## config.mk

```make
export PLATFORM = asap7
export DESIGN_NAME = nano4k_flash_sequencer
export DESIGN_NICKNAME = d
export VERILOG_FILES = /design/src/rtl/nano4k_flash_sequencer.sv
export SDC_FILE = /design/constraint.sdc
export NUM_CORES = 1
export LEC_CHECK = 0
export ABC_AREA = 1
export BUFFER_PORTS_ARGS = -buffer_cell BUFx2_ASAP7_75t_R
export CORE_MARGIN = 1
export CORE_UTILIZATION = 40
export CORNER = BC
export CTS_BUF_LIST = BUFx8_ASAP7_75t_R
export DETAILED_ROUTE_END_ITERATION = 8
export PLACE_DENSITY = 0.7
export SLEW_MARGIN = 20
export SYNTH_ARGS = -nofsm -noshare
export SYNTH_HDL_FRONTEND = slang
export SYNTH_SLANG_ARGS = --single-unit
```

## constraint.sdc

```tcl
# times in ps, capacitances in fF
create_clock -name interfaceClk -period 310 [get_ports interfaceClk]
set_clock_uncertainty 10 [all_clocks]
set_input_delay 46.5 -clock interfaceClk [delete_from_list [all_inputs] [get_ports interfaceClk]]
set_output_delay 46.5 -clock interfaceClk [all_outputs]
set_load 5 [all_outputs]
```

## src/rtl/nano4k_flash_sequencer.sv

```systemverilog
// nano4k_flash_sequencer: power-up soft reset, then READ / PROGRAM / SECTOR_ERASE
// Ports: interfaceClk/reset; req_*/rsp_*/init_done user side; interfaceEnable_n/f*/strobes flash side.
module nano4k_flash_sequencer #(
  parameter int unsigned GAP_CYCLES      = 4,
  parameter int unsigned RST_WAIT_CYCLES = 300,
  parameter int unsigned XFER_TIMEOUT    = 1024,
  parameter int unsigned POLL_MAX        = 65535
) (
  input  logic        interfaceClk,
  input  logic        reset,
  input  logic        req_valid,
  input  logic [1:0]  req_op,
  input  logic [21:0] req_addr,
  input  logic [7:0]  req_wdata,
  output logic        req_ready,
  output logic        rsp_valid,
  output logic [7:0]  rsp_rdata,
  output logic        rsp_error,
  output logic        init_done,
  output logic        interfaceEnable_n,
  output logic [7:0]  fCommand,
  output logic [21:0] fAddress,
  output logic [7:0]  fData_WR,
  input  logic [7:0]  fData_RD,
  input  logic        RdDataValid,
  input  logic        WrDataReady
);

  localparam logic [7:0] OPC_RSTEN = 8'h66;
  localparam logic [7:0] OPC_RST   = 8'h99;
  localparam logic [7:0] OPC_WREN  = 8'h06;
  localparam logic [7:0] OPC_PP    = 8'h02;
  localparam logic [7:0] OPC_READ  = 8'h03;
  localparam logic [7:0] OPC_RDSR  = 8'h05;
  localparam logic [7:0] OPC_SE    = 8'h20;

  localparam logic [1:0] OP_READ = 2'b00;
  localparam logic [1:0] OP_PROG = 2'b01;
  localparam logic [1:0] OP_SE   = 2'b10;
  localparam logic [1:0] OP_ILL  = 2'b11;

  typedef enum logic [2:0] {
    S_INIT_RSTEN,
    S_INIT_RST,
    S_INIT_WAIT,
    S_IDLE,
    S_WREN,
    S_CMD,
    S_POLL,
    S_RESP
  } state_t;

  // Sub-phases of one flash transaction in any issuing state.
  typedef enum logic [1:0] {
    P_SETUP,
    P_ARM,
    P_XFER,
    P_GAP
  } phase_t;

  state_t      state_q, state_d;
  phase_t      phase_q, phase_d;
  logic [31:0] cnt_q, cnt_d;
  logic [31:0] poll_q, poll_d;
  logic        tmo_q, tmo_d;
  logic [1:0]  op_q, op_d;
  logic [21:0] addr_q, addr_d;
  logic [7:0]  wdata_q, wdata_d;
  logic [7:0]  rd_q, rd_d;
  logic        en_n_q, en_n_d;
  logic [7:0]  fcmd_q, fcmd_d;
  logic [21:0] faddr_q, faddr_d;
  logic [7:0]  fdata_q, fdata_d;
  logic [7:0]  rsp_rdata_q, rsp_rdata_d;
  logic        rsp_error_q, rsp_error_d;
  logic        init_done_q, init_done_d;

  logic [7:0]  cmd_sel;
  logic [21:0] addr_sel;
  logic [7:0]  data_sel;
  logic        rd_cmd;
  logic        strobe;
  logic        in_init;
  logic [31:0] cnt_inc;
  logic [31:0] poll_inc;

  // Read-type opcodes complete on RdDataValid, everything else on
  // WrDataReady; both at once still counts as one completion.
  assign rd_cmd = (fcmd_q == OPC_READ) || (fcmd_q == OPC_RDSR);
  assign strobe = rd_cmd ? RdDataValid : WrDataReady;

  always_comb begin
    cmd_sel  = OPC_RDSR;
    addr_sel = '0;
    data_sel = '0;
    unique case (state_q)
      S_INIT_RSTEN: cmd_sel = OPC_RSTEN;
      S_INIT_RST:   cmd_sel = OPC_RST;
      S_WREN:       cmd_sel = OPC_WREN;
      S_CMD: begin
        unique case (1'b1)
          op_q == OP_READ: begin
            cmd_sel  = OPC_READ;
            addr_sel = addr_q;
          end
          op_q == OP_PROG: begin
            cmd_sel  = OPC_PP;
            addr_sel = addr_q;
            data_sel = wdata_q;
          end
          default: begin
            cmd_sel  = OPC_SE;
            addr_sel = {addr_q[21:12], 12'h000};
          end
        endcase
      end
      default: cmd_sel = OPC_RDSR;
    endcase
  end

  always_comb begin
    state_d     = state_q;
    phase_d     = phase_q;
    cnt_d       = cnt_q;
    poll_d      = poll_q;
    tmo_d       = tmo_q;
    op_d        = op_q;
    addr_d      = addr_q;
    wdata_d     = wdata_q;
    rd_d        = rd_q;
    en_n_d      = en_n_q;
    fcmd_d      = fcmd_q;
    faddr_d     = faddr_q;
    fdata_d     = fdata_q;
    rsp_rdata_d = rsp_rdata_q;
    rsp_error_d = rsp_error_q;
    init_done_d = init_done_q;
    cnt_inc     = (cnt_q == '1) ? cnt_q : cnt_q + 32'd1;
    poll_inc    = (poll_q == '1) ? poll_q : poll_q + 32'd1;
    in_init     = (state_q == S_INIT_RSTEN) ||
                  (state_q == S_INIT_RST);

    unique case (state_q)
      S_INIT_WAIT: begin
        cnt_d = cnt_inc;
        if (cnt_q >= RST_WAIT_CYCLES - 1) begin
          state_d     = S_IDLE;
          init_done_d = 1'b1;
          cnt_d       = '0;
        end
      end

      S_IDLE: begin
        if (req_valid && req_ready) begin
          op_d    = req_op;
          addr_d  = req_addr;
          wdata_d = req_wdata;
          poll_d  = '0;
          tmo_d   = 1'b0;
          cnt_d   = '0;
          phase_d = P_SETUP;
          unique case (req_op)
            OP_READ: state_d = S_CMD;
            OP_PROG: state_d = S_WREN;
            OP_SE:   state_d = S_WREN;
            OP_ILL: begin
              state_d     = S_RESP;
              rsp_error_d = 1'b1;
              rsp_rdata_d = '0;
            end
          endcase
        end
      end

      S_RESP: state_d = S_IDLE;

      default: begin
        unique case (phase_q)
          P_SETUP: begin
            fcmd_d  = cmd_sel;
            faddr_d = addr_sel;
            fdata_d = data_sel;
            phase_d = P_ARM;
          end

          P_ARM: begin
            en_n_d  = 1'b0;
            cnt_d   = '0;
            phase_d = P_XFER;
          end

          P_XFER: begin
            cnt_d = cnt_inc;
            if (strobe || cnt_q >= XFER_TIMEOUT - 1) begin
              en_n_d = 1'b1;
              cnt_d  = '0;
              tmo_d  = !strobe;
              if (strobe && rd_cmd)
                rd_d = fData_RD;
              // The settle wait counts from the RST enable rise.
              if (strobe && state_q == S_INIT_RST)
                state_d = S_INIT_WAIT;
              else
                phase_d = P_GAP;
            end
          end

          P_GAP: begin
            cnt_d = cnt_inc;
            if (cnt_q >= GAP_CYCLES - 1) begin
              cnt_d   = '0;
              tmo_d   = 1'b0;
              phase_d = P_SETUP;
              if (tmo_q) begin
                if (in_init) begin
                  state_d = S_INIT_RSTEN;
                end else begin
                  state_d     = S_RESP;
                  rsp_error_d = 1'b1;
                  rsp_rdata_d = '0;
                end
              end else begin
                unique case (state_q)
                  S_INIT_RSTEN: state_d = S_INIT_RST;
                  S_INIT_RST:   state_d = S_INIT_WAIT;
                  S_WREN:       state_d = S_CMD;
                  S_CMD: begin
                    if (op_q == OP_READ) begin
                      state_d     = S_RESP;
                      rsp_error_d = 1'b0;
                      rsp_rdata_d = rd_q;
                    end else begin
                      state_d = S_POLL;
                    end
                  end
                  S_POLL: begin
                    if (!rd_q[0]) begin
                      state_d     = S_RESP;
                      rsp_error_d = 1'b0;
                      rsp_rdata_d = '0;
                    end else if (poll_q >= POLL_MAX - 1) begin
                      state_d     = S_RESP;
                      rsp_error_d = 1'b1;
                      rsp_rdata_d = '0;
                    end else begin
                      poll_d = poll_inc;
                    end
                  end
                  default: state_d = state_q;
                endcase
              end
            end
          end
        endcase
      end
    endcase
  end

  always_ff @(posedge interfaceClk or negedge reset) begin
    if (!reset) begin
      state_q     <= S_INIT_RSTEN;
      phase_q     <= P_SETUP;
      cnt_q       <= '0;
      poll_q      <= '0;
      tmo_q       <= 1'b0;
      op_q        <= '0;
      addr_q      <= '0;
      wdata_q     <= '0;
      rd_q        <= '0;
      en_n_q      <= 1'b1;
      fcmd_q      <= '0;
      faddr_q     <= '0;
      fdata_q     <= '0;
      rsp_rdata_q <= '0;
      rsp_error_q <= 1'b0;
      init_done_q <= 1'b0;
    end else begin
      state_q     <= state_d;
      phase_q     <= phase_d;
      cnt_q       <= cnt_d;
      poll_q      <= poll_d;
      tmo_q       <= tmo_d;
      op_q        <= op_d;
      addr_q      <= addr_d;
      wdata_q     <= wdata_d;
      rd_q        <= rd_d;
      en_n_q      <= en_n_d;
      fcmd_q      <= fcmd_d;
      faddr_q     <= faddr_d;
      fdata_q     <= fdata_d;
      rsp_rdata_q <= rsp_rdata_d;
      rsp_error_q <= rsp_error_d;
      init_done_q <= init_done_d;
    end
  end

  assign req_ready         = (state_q == S_IDLE) && init_done_q;
  assign rsp_valid         = (state_q == S_RESP);
  assign rsp_rdata         = rsp_rdata_q;
  assign rsp_error         = rsp_error_q;
  assign init_done         = init_done_q;
  assign interfaceEnable_n = en_n_q;
  assign fCommand          = fcmd_q;
  assign fAddress          = faddr_q;
  assign fData_WR          = fdata_q;

endmodule

```

# == Word level (Yosys, flattened, before mapping) ==
# Cells that the tools add are included.
# totals
register_bits,159
out_inout_bits,51
elab_cells,168
in_bits,45
# classes
magnitude_cmp,4
n_addsub,2
n_reduce_logical,36
n_bitwise,3
n_eq_ne,36
n_mux,71
# ops
cell,n
2-to-1 mux 32 bit,12
case mux 32 bit (3 select lines),2
2-to-1 mux 8 bit,11
"adder 32 x 1 -> 32 bit, second input constant",2
"equality test 32 bit, second input constant",2
case mux 32 bit (2 select lines),1
"greater-or-equal comparator 32 x 10 -> 1 bit, second input constant",1
"greater-or-equal comparator 32 x 16 -> 1 bit, second input constant",1
"greater-or-equal comparator 32 x 2 -> 1 bit, second input constant",1
"greater-or-equal comparator 32 x 9 -> 1 bit, second input constant",1
case mux 8 bit (2 select lines),2
case mux 8 bit (4 select lines),1
2-to-1 mux 3 bit,9
2-to-1 mux 22 bit,1
case mux 3 bit (3 select lines),2
AND reduction 9 bit,2
2-to-1 mux 1 bit,15
"!= test 5 bit, second input constant",3
case mux 3 bit (5 select lines),1
"equality test 3 bit, second input constant",4
2-to-1 mux 12 bit,1
case mux 6 bit (2 select lines),1
"!= test 10 x 7 -> 1 bit, second input constant",1
case mux 1 bit (2 select lines),5
other kinds (34),70

# == Logic depth before layout (Yosys ltp) ==
# Gate-level depths: netlist of run 1.
# logic_depth
word_depth,9
depth_mapped,12
ltp_nobuf,10

# == Worst setup path after synthesis of run 1 ==
# Ideal clock, no wire load.
# synth_timing
path_type,register to register
startpoint,register state_q[0]
endpoint,register poll_q[23]
n_path_buf,2
path_stages_with_launch,12
setup_ps,14.9
arrival_ps,236.8
path_slack_ps,48.4
cell_sequence,DFFASRHQNx1 > NOR2x2 > BUFx6f > AND2x4 > NOR2x2 > INVx2 > AOI21x1 > AND2x4 > NAND2x2 > INVx5 > BUFx12f > NOR2x2
# synth_rtl
item,line_no,source
start: declaration,61,"state_t state_q, state_d;"
start signal: assignment,278,state_q <= state_d;
equality test 3 bit *,-,
via rsp_valid,16,"output logic rsp_valid,"
OR reduction 2 bit (no line) *,-,
NOT 1 bit (no line),-,
AND reduction 9 bit (no line),-,
end signal: assignment,281,poll_q <= poll_d;
end: declaration,64,"logic [31:0] poll_q, poll_d;"
# Mark *: on every way through the listed nets, which the timed path passes. The rest lies on a longest branch.
# A chain may end at the register's enable or synchronous reset.

# == Worst setup path in the final report of run 1 ==
# layout_timing
startpoint,register state_q[0]
endpoint,register rsp_rdata_q[6] (netlist: rsp_rdata[6])
# layout_via
elab_chain_cells,6
# layout_rtl
item,line_no,source
equality test 3 bit,223,unique case (state_q)
case mux 8 bit (2 select lines),223,
2-to-1 mux 8 bit,214,if (tmo_q) begin
2-to-1 mux 8 bit,210,if (cnt_q >= GAP_CYCLES - 1) begin
2-to-1 mux 8 bit,178,unique case (phase_q)
case mux 8 bit (2 select lines),143,unique case (state_q)
end signal: assignment,291,rsp_rdata_q <= rsp_rdata_d;
end: declaration,74,"logic [7:0] rsp_rdata_q, rsp_rdata_d;"
# Parallel ways exist; a longest one is shown, timed or not. The select of a mux whose other input is x is not followed.

==> impl_metrics.yaml, run 1 <==
worst_setup_path:
  endpoint_kind: "flip-flop"
  cp.required_ps: 334
  crit_arrival_ps: 306
  cp_common_cell: "NAND2x1"
  path_cells: "NOR2x2 -> NAND2x2 -> BUFx3 -> INVx2 -> AOI21x1 -> NAND2x1 -> NOR2x1 -> NAND2x2 -> AOI21x1 -> NAND2x1 -> NAND2x1"
  cpPeakStageDelay_ps: 63
  rr_worst_depth: 11
  start_kind: "flip-flop"
  reg2reg_slack_ps: 28
  reg2reg_from: "state_q[0]$_DFFE_PN0P_"
  crit_slowest_cell: "DFFASRHQNx1"
  crit_type: "reg2reg"
  crit_fanout: 15
  worstReg2RegEnd: "rsp_rdata[6]$_DFFE_PN0P_"
cts:
  ctsResizeCount: 0
  cts_setup_buffers: 0
  clk_pin_slew_ps: 15
  hold_buffers: 1
  clock_sinks: 135
  cts_max_level: 4
  cts_buffers: 17
  clockRootBuffer: "BUFx8"
  insertion_delay_ps: 49
  clock_path_buffers: 2
  cts_tree: "done"
place:
  io_buffers: 95
  globalplace.congestion: 0.559
  dp_hpwl_um: 1640
synthesis:
  ys_warn_count: 1
  ys_ff_latch: 135
  syn_avg_cell_area_um2: 0.136
  yosysUniqueCellTypes: 33
  async_flop_share_pct: 100
  ys_seq_area_share_pct: 46.3
  syn_area_um2: 111
  synth_ff_type: "DFFASRHQNx1"
  netlist_instances: 812
floorplan:
  die_x_um: 18.6
  initial_core_util_pct: 40.5
  io_pins: 96
  die-area_um2: 347
  rows: 61
  die_h_um: 18.6
  core-area_um2: 273
global_routing:
  grt_pass1_wl_um: 3500
  first_global_vias: 7265
  grt_max_degree: 39
  overflow: 0
  track_usage_pct: 7.77
layout:
  diodes: 0
  postLayoutCoreUtil_pct: 48.1
  nets: 1095
  area_delta_synth_final_pct: 18.8
  final_layout_size_suffix_gt1_share_pct: 20.5
timing:
  rsz0062_at_grt: "no"
  finalMaxSlewViolations: 0
  fin_hold_ws_ps: 7.60
  slew_headroom_pct: 67.9
  tightestPinTransition_ps: 103
  setup_tns_ps: 0
  final_hold_viol_count: 0
  fmax_mhz: 3550
  fin_crit_ps: 282
  final-setup-viol-count: 0
  min_period_over_period_pct: 90.9
route:
  vias: 7689
  route.detailed.drc: 0
  routedWlPerCell_um: 1.82
  dr.pass1.iters: 3
  dr.first_iter.drc_count: 179
  drt-vias-per-instance: 6.49
  antenna_left: 0
  postRouteWirelength_um: 2150
pwr:
  power_density_nw_per_um2: 17000
  p_leak_nw: 67.4
  vdd_drop_max_v: 0.00854
min_path:
  min_path_type: "in2reg"
  min_path_cells: 3
  min-delay-start: "req_addr[2]"
  whs_endpoint: "addr_q[2]$_DFFE_PN0P_"
run:
  max_cap_violations: 0
status:
  status: "finished, final reports clean"
==> per-stage QoR <==
| step | total power, W | instance area [um2] | worst slack (ps) | cells |
|---|---|---|---|---|
| final | 0.00223 | 131 | 28.1 | 1185 |
| after global routing | 0.00231 | 131 | 15.4 | 1185 |
| after CTS | 0.00224 | 131 | 29.4 | 1185 |
| after detailed placement | 0.00165 | 126 | 32.8 | 1152 |
| after global placement | 0.00164 | 126 | 37.6 | 1152 |
| after floorplan | 0.00150 | 116 | 48.4 | 946 |
==> cell usage after synthesis (3+ instances only) <==
library cell / number / area [um2]
AND2x2: 18 / 1.57
AND3x1: 99 / 8.66
AO21x1: 100 / 8.75
AOI21x1: 17 / 1.98
BUFx2: 25 / 1.82
BUFx6f: 3 / 0.437
DFFASRHQNx1: 135 / 51.2
INVx1: 135 / 5.90
INVx2: 4 / 0.233
NAND2x1: 92 / 8.05
NAND2x2: 9 / 1.31
NAND3x1: 15 / 2.41
NOR2x1: 55 / 4.81
NOR2x2: 13 / 1.90
OA21x2: 6 / 0.612
OAI21x1: 47 / 5.48
OR4x1: 4 / 0.408
XNOR2x2: 3 / 0.481
XOR2x2: 13 / 2.08
==> cells by family (layout without fill, tap and decap cells) <==
kind of cell              after synthesis  count (layout)  share of synthesized area, %
xor gates and xnor gates               16              16                          2.32
AOI/OAI and AO/OA                     174             174                          15.7
DFF                                   135             135                          46.3
buffers and inverters                 172             289                          8.31
and+or+nand+nor                       314             314                          27.3
other                                   1             135                        0.0396
==> layout by cell type, fill, tap and decap left out, types with 2 or more instances in the layout <==
| master | instances |
|---|---|
| XNOR2x2 | 3 |
| CKINVDCx6p67 | 2 |
| INVx2 | 5 |
| BUFx3 | 20 |
| AOI21x1 | 17 |
| NAND2x1 | 92 |
| OAI21x1 | 47 |
| AO32x1 | 2 |
| TIEHIx1 | 135 |
| OA21x2 | 6 |
| NAND2x2 | 9 |
| CKINVDCx5p33 | 2 |
| INVx1 | 136 |
| DFFASRHQNx1 | 135 |
| BUFx2 | 95 |
| NOR3x1 | 2 |
| XOR2x2 | 13 |
| INVx5 | 6 |
| OR4x1 | 4 |
| NOR2x2 | 13 |
| AND4x1 | 2 |
| AND2x2 | 18 |
| INVx4 | 3 |
| NOR2x1 | 55 |
| BUFx8 | 18 |
| AND2x4 | 2 |
| AND3x1 | 99 |
| AO21x1 | 100 |
| NAND3x1 | 15 |
==> state kept, by name, summed over array words and instances (netlist names) <==
name and count:
init_done 1, interfaceEnable_n 1, addr_q 22, wdata_q 8, rsp_rdata 8, rsp_error 1, rd_q 8, phase_q 2
state_q 3, fCommand 6, poll_q 32, fAddress 22, op_q 2, cnt_q 10, fData_WR 8, tmo_q 1
==> power breakdown <==
group          internal [W]  switching (W)  leakage (nW)
logic              0.000333       0.000656          49.4
clock network      0.000295       0.000299          3.81
registers          0.000558      0.0000911          14.3
total               0.00118        0.00105          67.4
==> layer usage <==
layer | GRT usage (%) | vias to the layer above | wire length [um]
M7 | 0 | - | 0
M6 | 0 | 0 | 0
M5 | 2.14 | 0 | 68
M4 | 2.47 | 67 | 207
M3 | 15.7 | 407 | 1050
M2 | 17.9 | 4288 | 825
M1 | - | 2927 | -
==> layout make-up <==
type                       count  area [um2]
tap                          122        3.56
tie                          135        5.90
inverter                     141        6.31
clock buffer                  18        3.15
sequential                   135        51.2
timing repair buffer         116        8.82
fill                        1422         142
clock inverter                14        2.22
multi-input combinational    504        50.2
==> critical path: cells and delay by family, from the launching register on <==
family	cells	cell delay, ps
DFF	1	63
buffers and inverters	2	54
AOI/OAI and AO/OA	2	47
and+or+nand+nor	7	87
==> worst max-delay path by stage <==
stage                           startpoint                       end  slack [ps]
finish              state_q[0]$_DFFE_PN0P_  rsp_rdata[6]$_DFFE_PN0P_          28
global route        state_q[0]$_DFFE_PN0P_  rsp_rdata[6]$_DFFE_PN0P_          15
CTS                 state_q[0]$_DFFE_PN0P_  rsp_rdata[6]$_DFFE_PN0P_          29
detailed placement  state_q[0]$_DFFE_PN0P_  rsp_rdata[6]$_DFFE_PN0P_          33
global placement    state_q[0]$_DFFE_PN0P_  rsp_rdata[6]$_DFFE_PN0P_          38
floorplan           state_q[0]$_DFFE_PN0P_    poll_q[23]$_DFFE_PN0P_          48
(Power assumes the default switching activity.)
==> inputs of run 2 (changes only) <==
--- a/config.mk
+++ b/config.mk
@@ -8,11 +8,12 @@
 export ABC_AREA = 1
 export BUFFER_PORTS_ARGS = -buffer_cell BUFx2_ASAP7_75t_R
 export CORE_MARGIN = 1
-export CORE_UTILIZATION = 40
+export CORE_UTILIZATION = 39
 export CORNER = BC
 export CTS_BUF_LIST = BUFx8_ASAP7_75t_R
 export DETAILED_ROUTE_END_ITERATION = 8
-export PLACE_DENSITY = 0.7
+export PLACE_DENSITY = 0.69
+export RECOVER_POWER = 25
 export SLEW_MARGIN = 20
 export SYNTH_ARGS = -nofsm -noshare
 export SYNTH_HDL_FRONTEND = slang
==> run 2 against run 1 <==
Against the previous run: first-iteration DRC count fell by 13%; via count increased by 1.6%; die area rose by 2.3%; sequential power fell by 1%; clock-buffer cell count fell by 1; flip-flop and latch count unchanged; worst setup slack got worse by 9.7 ps; combinational power hardly changed; utilization decreased by 1.2 points; fmax shrank 3.3%; hold slack better by 1.2 ps.
==> impl_metrics.yaml, run 2 (synthesis results as in run 1) <==
status:
  status: "finished, final reports clean"
floorplan:
  io_pins: 96
  rows: 62
  initial_core_util_pct: 39.3
  die_h_um: 18.8
  core-area_um2: 281
  die_x_um: 18.8
  die-area_um2: 355
cts:
  cts_max_level: 4
  ctsResizeCount: 0
  clk_pin_slew_ps: 14
  clock_path_buffers: 2
  cts_tree: "done"
  insertion_delay_ps: 51
  cts_buffers: 17
  clockRootBuffer: "BUFx8"
  clock_sinks: 135
place:
  dp_hpwl_um: 1620
  io_buffers: 95
  globalplace.congestion: 0.564
min_path:
  min_path_type: "in2reg"
timing:
  min_period_over_period_pct: 94.0
  fin_crit_ps: 292
  slew_headroom_pct: 47.6
  final_hold_viol_count: 0
  finalMaxSlewViolations: 0
  tightestPinTransition_ps: 168
  rsz0062_at_grt: "no"
  final-setup-viol-count: 0
  setup_tns_ps: 0
  fin_hold_ws_ps: 8.78
  fmax_mhz: 3430
layout:
  largest_reg_flops: 32
  nets: 1099
  diodes: 0
  final_cell_mix: "135 x INVx1, 135 x DFFASRHQNx1, 135 x TIEHIx1"
  area_delta_synth_final_pct: 19.2
  regMostFlops: "poll_q"
  n_fill_cell: 1449
  ff_latch_area_um2: 51.2
  multiInputGateArea_um2: 50.2
  final_layout_size_suffix_gt1_share_pct: 20.9
worst_setup_path:
  reg2reg_from: "state_q[1]$_DFFE_PN0P_"
  reg2reg_slack_ps: 18
  start_kind: "flip-flop"
  worstReg2RegEnd: "poll_q[7]$_DFFE_PN0P_"
  crit_fanout: 27
  crit_type: "reg2reg"
  cp.required_ps: 343
  rr_worst_depth: 12
  setup.worst_path.end: "poll_q[7]$_DFFE_PN0P_"
  startpoint: "state_q[1]$_DFFE_PN0P_"
  endpoint_kind: "flip-flop"
  crit_arrival_ps: 324
run:
  max_cap_violations: 0
route:
  postRouteWirelength_um: 2200
  routed-wl-m3_um: 1060
  dr.first_iter.drc_count: 155
  drt-vias-per-instance: 6.56
  routedWlPerCell_um: 1.85
  vias: 7812
  antenna_left: 0
  dr.pass1.iters: 4
  wl_m4_um: 210
  m2_length_um: 862
  route.detailed.drc: 0
global_routing:
  overflow: 0
  first_global_vias: 7070
  grt_pass1_wl_um: 3550
  grt_max_degree: 45
  track_usage_pct: 7.61
pwr:
  power_density_nw_per_um2: 17000
  p_leak_nw: 67.8
  vdd_drop_max_v: 0.00691
  power_w: 0.00224
run 2: metrics by stage:
step | instance area (um2) | setup WS [ps] | util (%) | instances
floorplan | 116 | 48.4 | - | 946
global placement | 126 | 29.1 | 44.9 | 1155
detailed placement | 126 | 23.4 | 44.9 | 1155
CTS | 132 | 3.79 | 46.9 | 1189
global route | 132 | 11.1 | 46.9 | 1191
finish | 132 | 18.5 | 46.9 | 1191
run 2: report_power, final:
part	internal (W)	switching, W	leakage (nW)
Combinational	0.000343	0.000671	49.9
Clock	0.000281	0.000300	3.68
Sequential	0.000558	0.0000843	14.3
Total	0.00118	0.00105	67.8
run 2: per-layer routing:
metal	track usage [%]	vias to the layer above	part of all wire [%]
M7	0	-	0
M6	0	0	0
M5	1.93	0	2.9
M4	2.39	76	9.5
M3	14.7	458	48
M2	18.3	4343	39
M1	-	2935	-
run 2: worst min path at each step:
stage	cells after the start	slack, ps	from	end
3_3_place_gp	1	29	interfaceEnable_n$_DFFE_PN1P_	interfaceEnable_n$_DFFE_PN1P_
2_1_floorplan	0	11	reset	interfaceEnable_n$_DFFE_PN1P_
3_5_place_dp	1	31	interfaceEnable_n$_DFFE_PN1P_	interfaceEnable_n$_DFFE_PN1P_
4_1_cts	3	7	req_addr[11]	addr_q[11]$_DFFE_PN0P_
6_report	3	9	req_addr[17]	addr_q[17]$_DFFE_PN0P_
5_1_grt	3	7	req_addr[11]	addr_q[11]$_DFFE_PN0P_
run 2: final cells by class:
cell class / count / area share [%]
well taps: 124 / 2.74
clock buffers: 17 / 2.26
multi-input cells: 504 / 38.0
repair buffers: 120 / 7.00
flip-flops and latches: 135 / 38.8
inverters: 141 / 4.79
clock inverters: 15 / 1.87
tie cells: 135 / 4.48
run 2: what timing repair did:
item | 4_1_cts | 5_1_grt
hold buffers | 1 | 0
hold endpoints to repair | 1 | 0
setup endpoints to repair | 1 | 1
pin swaps | 0 | 1
setup buffers | 1 | 2
run 2: worst max-delay path, stage by stage, from the launching register on:
cell and delay (ps):
DFFASRHQNx1 49, BUFx3 23, INVx3 9, NAND2x1 20, NOR2x1 24, NOR2x2 16
INVx2 11, AOI21x1 17, AND2x4 22, NAND2x2 11, BUFx6f 26, NAND2x1 20
OAI21x1 11
==> inputs of run 3 (changes only) <==
--- a/config.mk
+++ b/config.mk
@@ -5,14 +5,13 @@
 export SDC_FILE = /design/constraint.sdc
 export NUM_CORES = 1
 export LEC_CHECK = 0
-export ABC_AREA = 1
-export BUFFER_PORTS_ARGS = -buffer_cell BUFx2_ASAP7_75t_R
 export CORE_MARGIN = 1
 export CORE_UTILIZATION = 39
 export CORNER = BC
 export CTS_BUF_LIST = BUFx8_ASAP7_75t_R
 export DETAILED_ROUTE_END_ITERATION = 8
-export PLACE_DENSITY = 0.69
+export DONT_BUFFER_PORTS = 1
+export PLACE_DENSITY = 0.58
 export RECOVER_POWER = 25
 export SLEW_MARGIN = 20
 export SYNTH_ARGS = -nofsm -noshare
==> run 3 against run 2 <==
Against the previous run: the flow now finishes with violations (capacitance limit, slew limit); power decreased by 51%; hold slack lost 6.6 ps; first-iteration DRC count increased by 14%; register-to-register slack gained 13 ps; critical path depth down 10; clock-buffer cell count is 1 higher; worst setup slack improved by 9.5 ps; clock power down 2%; critical endpoint is now interfaceEnable_n$_DFFE_PN1P_; via count shrank 12%; die area shrank 10%.
==> impl_metrics.yaml, run 3 <==
route:
  drt-vias-per-instance: 6.99
  dr.pass1.iters: 3
  postRouteWirelength_um: 2010
  route.detailed.drc: 0
  antenna_left: 0
  dr.first_iter.drc_count: 176
  vias: 6838
  routedWlPerCell_um: 2.06
timing:
  slew_headroom_pct: -55.6
  finalMaxSlewViolations: 136
  setup_tns_ps: 0
  tightestPinTransition_ps: 498
  rsz0062_at_grt: "no"
  fin_crit_ps: 282
  final_hold_viol_count: 0
  fmax_mhz: 3550
  min_period_over_period_pct: 91.0
  final-setup-viol-count: 0
  setup_ws_ps: 27.9
synthesis:
  async_flop_share_pct: 100
  synth_ff_type: "DFFASRHQNx1"
  ys_seq_area_share_pct: 52.3
  synth_area_leader_cell: "DFFASRHQNx1"
  synth_top_area_share_pct: 52.3
  netlist_instances: 642
  syn_avg_cell_area_um2: 0.152
  ys_ff_latch: 135
  ys_warn_count: 1
  synth_top_cells_by_count: "135 x DFFASRHQNx1, 72 x INVx1, 71 x AO21x1"
  yosysUniqueCellTypes: 38
  syn_area_um2: 97.8
  yosysMostFrequentCell: "DFFASRHQNx1"
  synthTopCellsByArea: "DFFASRHQNx1 52%, AO21x1 6.3%, NOR2x1 6.0%"
layout:
  nets: 894
  n_fill_cell: 1235
  multiInputGateArea_um2: 40.5
  final_cell_mix: "135 x DFFASRHQNx1, 135 x TIEHIx1, 73 x INVx1"
  ff_latch_area_um2: 51.2
  regMostFlops: "poll_q"
  area_delta_synth_final_pct: 18.4
  final_layout_size_suffix_gt1_share_pct: 21.7
  diodes: 0
  largest_reg_flops: 32
global_routing:
  grt_max_degree: 136
  overflow: 0
  track_usage_pct: 7.66
  grt_pass1_wl_um: 3210
  first_global_vias: 6222
cts:
  hold_buffers: 66
  clock_path_buffers: 2
  clockRootBuffer: "BUFx8"
  cts_tree: "done"
  insertion_delay_ps: 48
  clock_sinks: 135
  cts_max_level: 4
  clk_pin_slew_ps: 12
  cts_setup_buffers: 0
  cts_buffers: 17
worst_setup_path:
  crit_arrival_ps: 269
  critPathBufInv: 2
  crit_type: "in2async"
  start_kind: "input pin"
  cp.required_ps: 297
  cp_common_cell: "BUFx2"
  path_cells: "BUFx2 -> BUFx2"
  critical-path-top-delay-family: "buffers and inverters"
  crit_fanout: 135
  endpoint_kind: "asynchronous set/reset pin"
  cpPeakStageDelay_ps: 135
  crit_slowest_cell: "BUFx2"
pwr:
  seqPwrFrac_pct: 43.4
  vdd_drop_max_v: 0.00406
  p_leak_nw: 60.7
  p_int_w: 0.000774
  swShare_pct: 29.0
  power_density_nw_per_um2: 9410
  combinationalPowerShare_pct: 4.4
  switching_power_w: 0.000316
  power_frac_clock_pct: 52.1
floorplan:
  initial_core_util_pct: 39.6
  io_pins: 96
  die-area_um2: 318
  core-area_um2: 247
  die_h_um: 17.8
  die_x_um: 17.8
  rows: 58
place:
  globalplace.congestion: 0.565
  io_buffers: 0
  post-place-ws_ps: 37.9
  dp_hpwl_um: 1390
status:
  violations: "capacitance limit, slew limit"
  status: "complete, but fails checks"
min_path:
  min_path_type: "in2reg"
run:
  max_cap_violations: 1
==> run 3: kinds of logic (layout without fill, tap and decap cells) <==
logic type	count (synthesis)	count (layout)	synth area share, %
simple gates	227	227	21.5
compound gates	161	161	18.6
flops	135	135	52.3
buf+inv	110	196	6.24
xor+xnor	8	8	1.31
other cells	1	135	0.0447
==> run 3: power groups by stage <==
stage                     combinational [W]  clock [W]  sequential, W
after floorplan                   0.0000204          0       0.000481
after global placement            0.0000212          0       0.000481
after detailed placement          0.0000213          0       0.000481
after CTS                         0.0000470   0.000575       0.000470
after global routing              0.0000522   0.000595       0.000473
final                             0.0000485   0.000568       0.000474
==> run 3: layer usage <==
metal	up-vias	global-route usage, %	routed length, um
M3	403	14.8	990
M5	0	1.61	43
M6	0	0	0
M2	3887	19.0	782
M1	2486	-	-
M4	62	2.31	197
M7	-	0	0
==> run 3: final cells by class <==
class                   count  share of cell area, %
well taps                 116                   2.92
inverters                  72                   2.72
repair buffers             92                   6.24
clock buffers              18                   2.72
flip-flops and latches    135                   44.2
tie cells                 135                   5.10
clock inverters            14                   1.20
multi-input cells         396                   35.0
==> run 3: final timing paths <==
| path | start | end | slack, ps | depth (start not counted) |
|---|---|---|---|---|
| max | reset | interfaceEnable_n$_DFFE_PN1P_ | 28 | 2 |
| min | fData_RD[0] | rd_q[0]$_DFFE_PN0P_ | 2 | 2 |
| max reg2reg | state_q[0]$_DFFE_PN0P_ | cnt_q[6]$_DFFE_PN0P_ | 32 | 6 |
| min reg2reg | fAddress[16]$_DFFE_PN0P_ | fAddress[16]$_DFFE_PN0P_ | 28 | 1 |
| max in group interfaceClk | state_q[0]$_DFFE_PN0P_ | cnt_q[6]$_DFFE_PN0P_ | 32 | 6 |
| min in group asynchronous | reset | fData_WR[5]$_DFFE_PN0P_ | 75 | 2 |
==> run 3: through the flow <==
stage	cell area, um2	instances	utilization (%)	power (W)	hold slack (ps)
2_1_floorplan	104	776	-	0.000501	10.7
3_3_place_gp	106	874	43.0	0.000502	27.6
3_5_place_dp	106	874	43.0	0.000502	27.4
4_1_cts	116	972	46.8	0.00109	0.0122
5_1_grt	116	978	46.9	0.00112	0.0193
6_report	116	978	46.9	0.00109	2.13
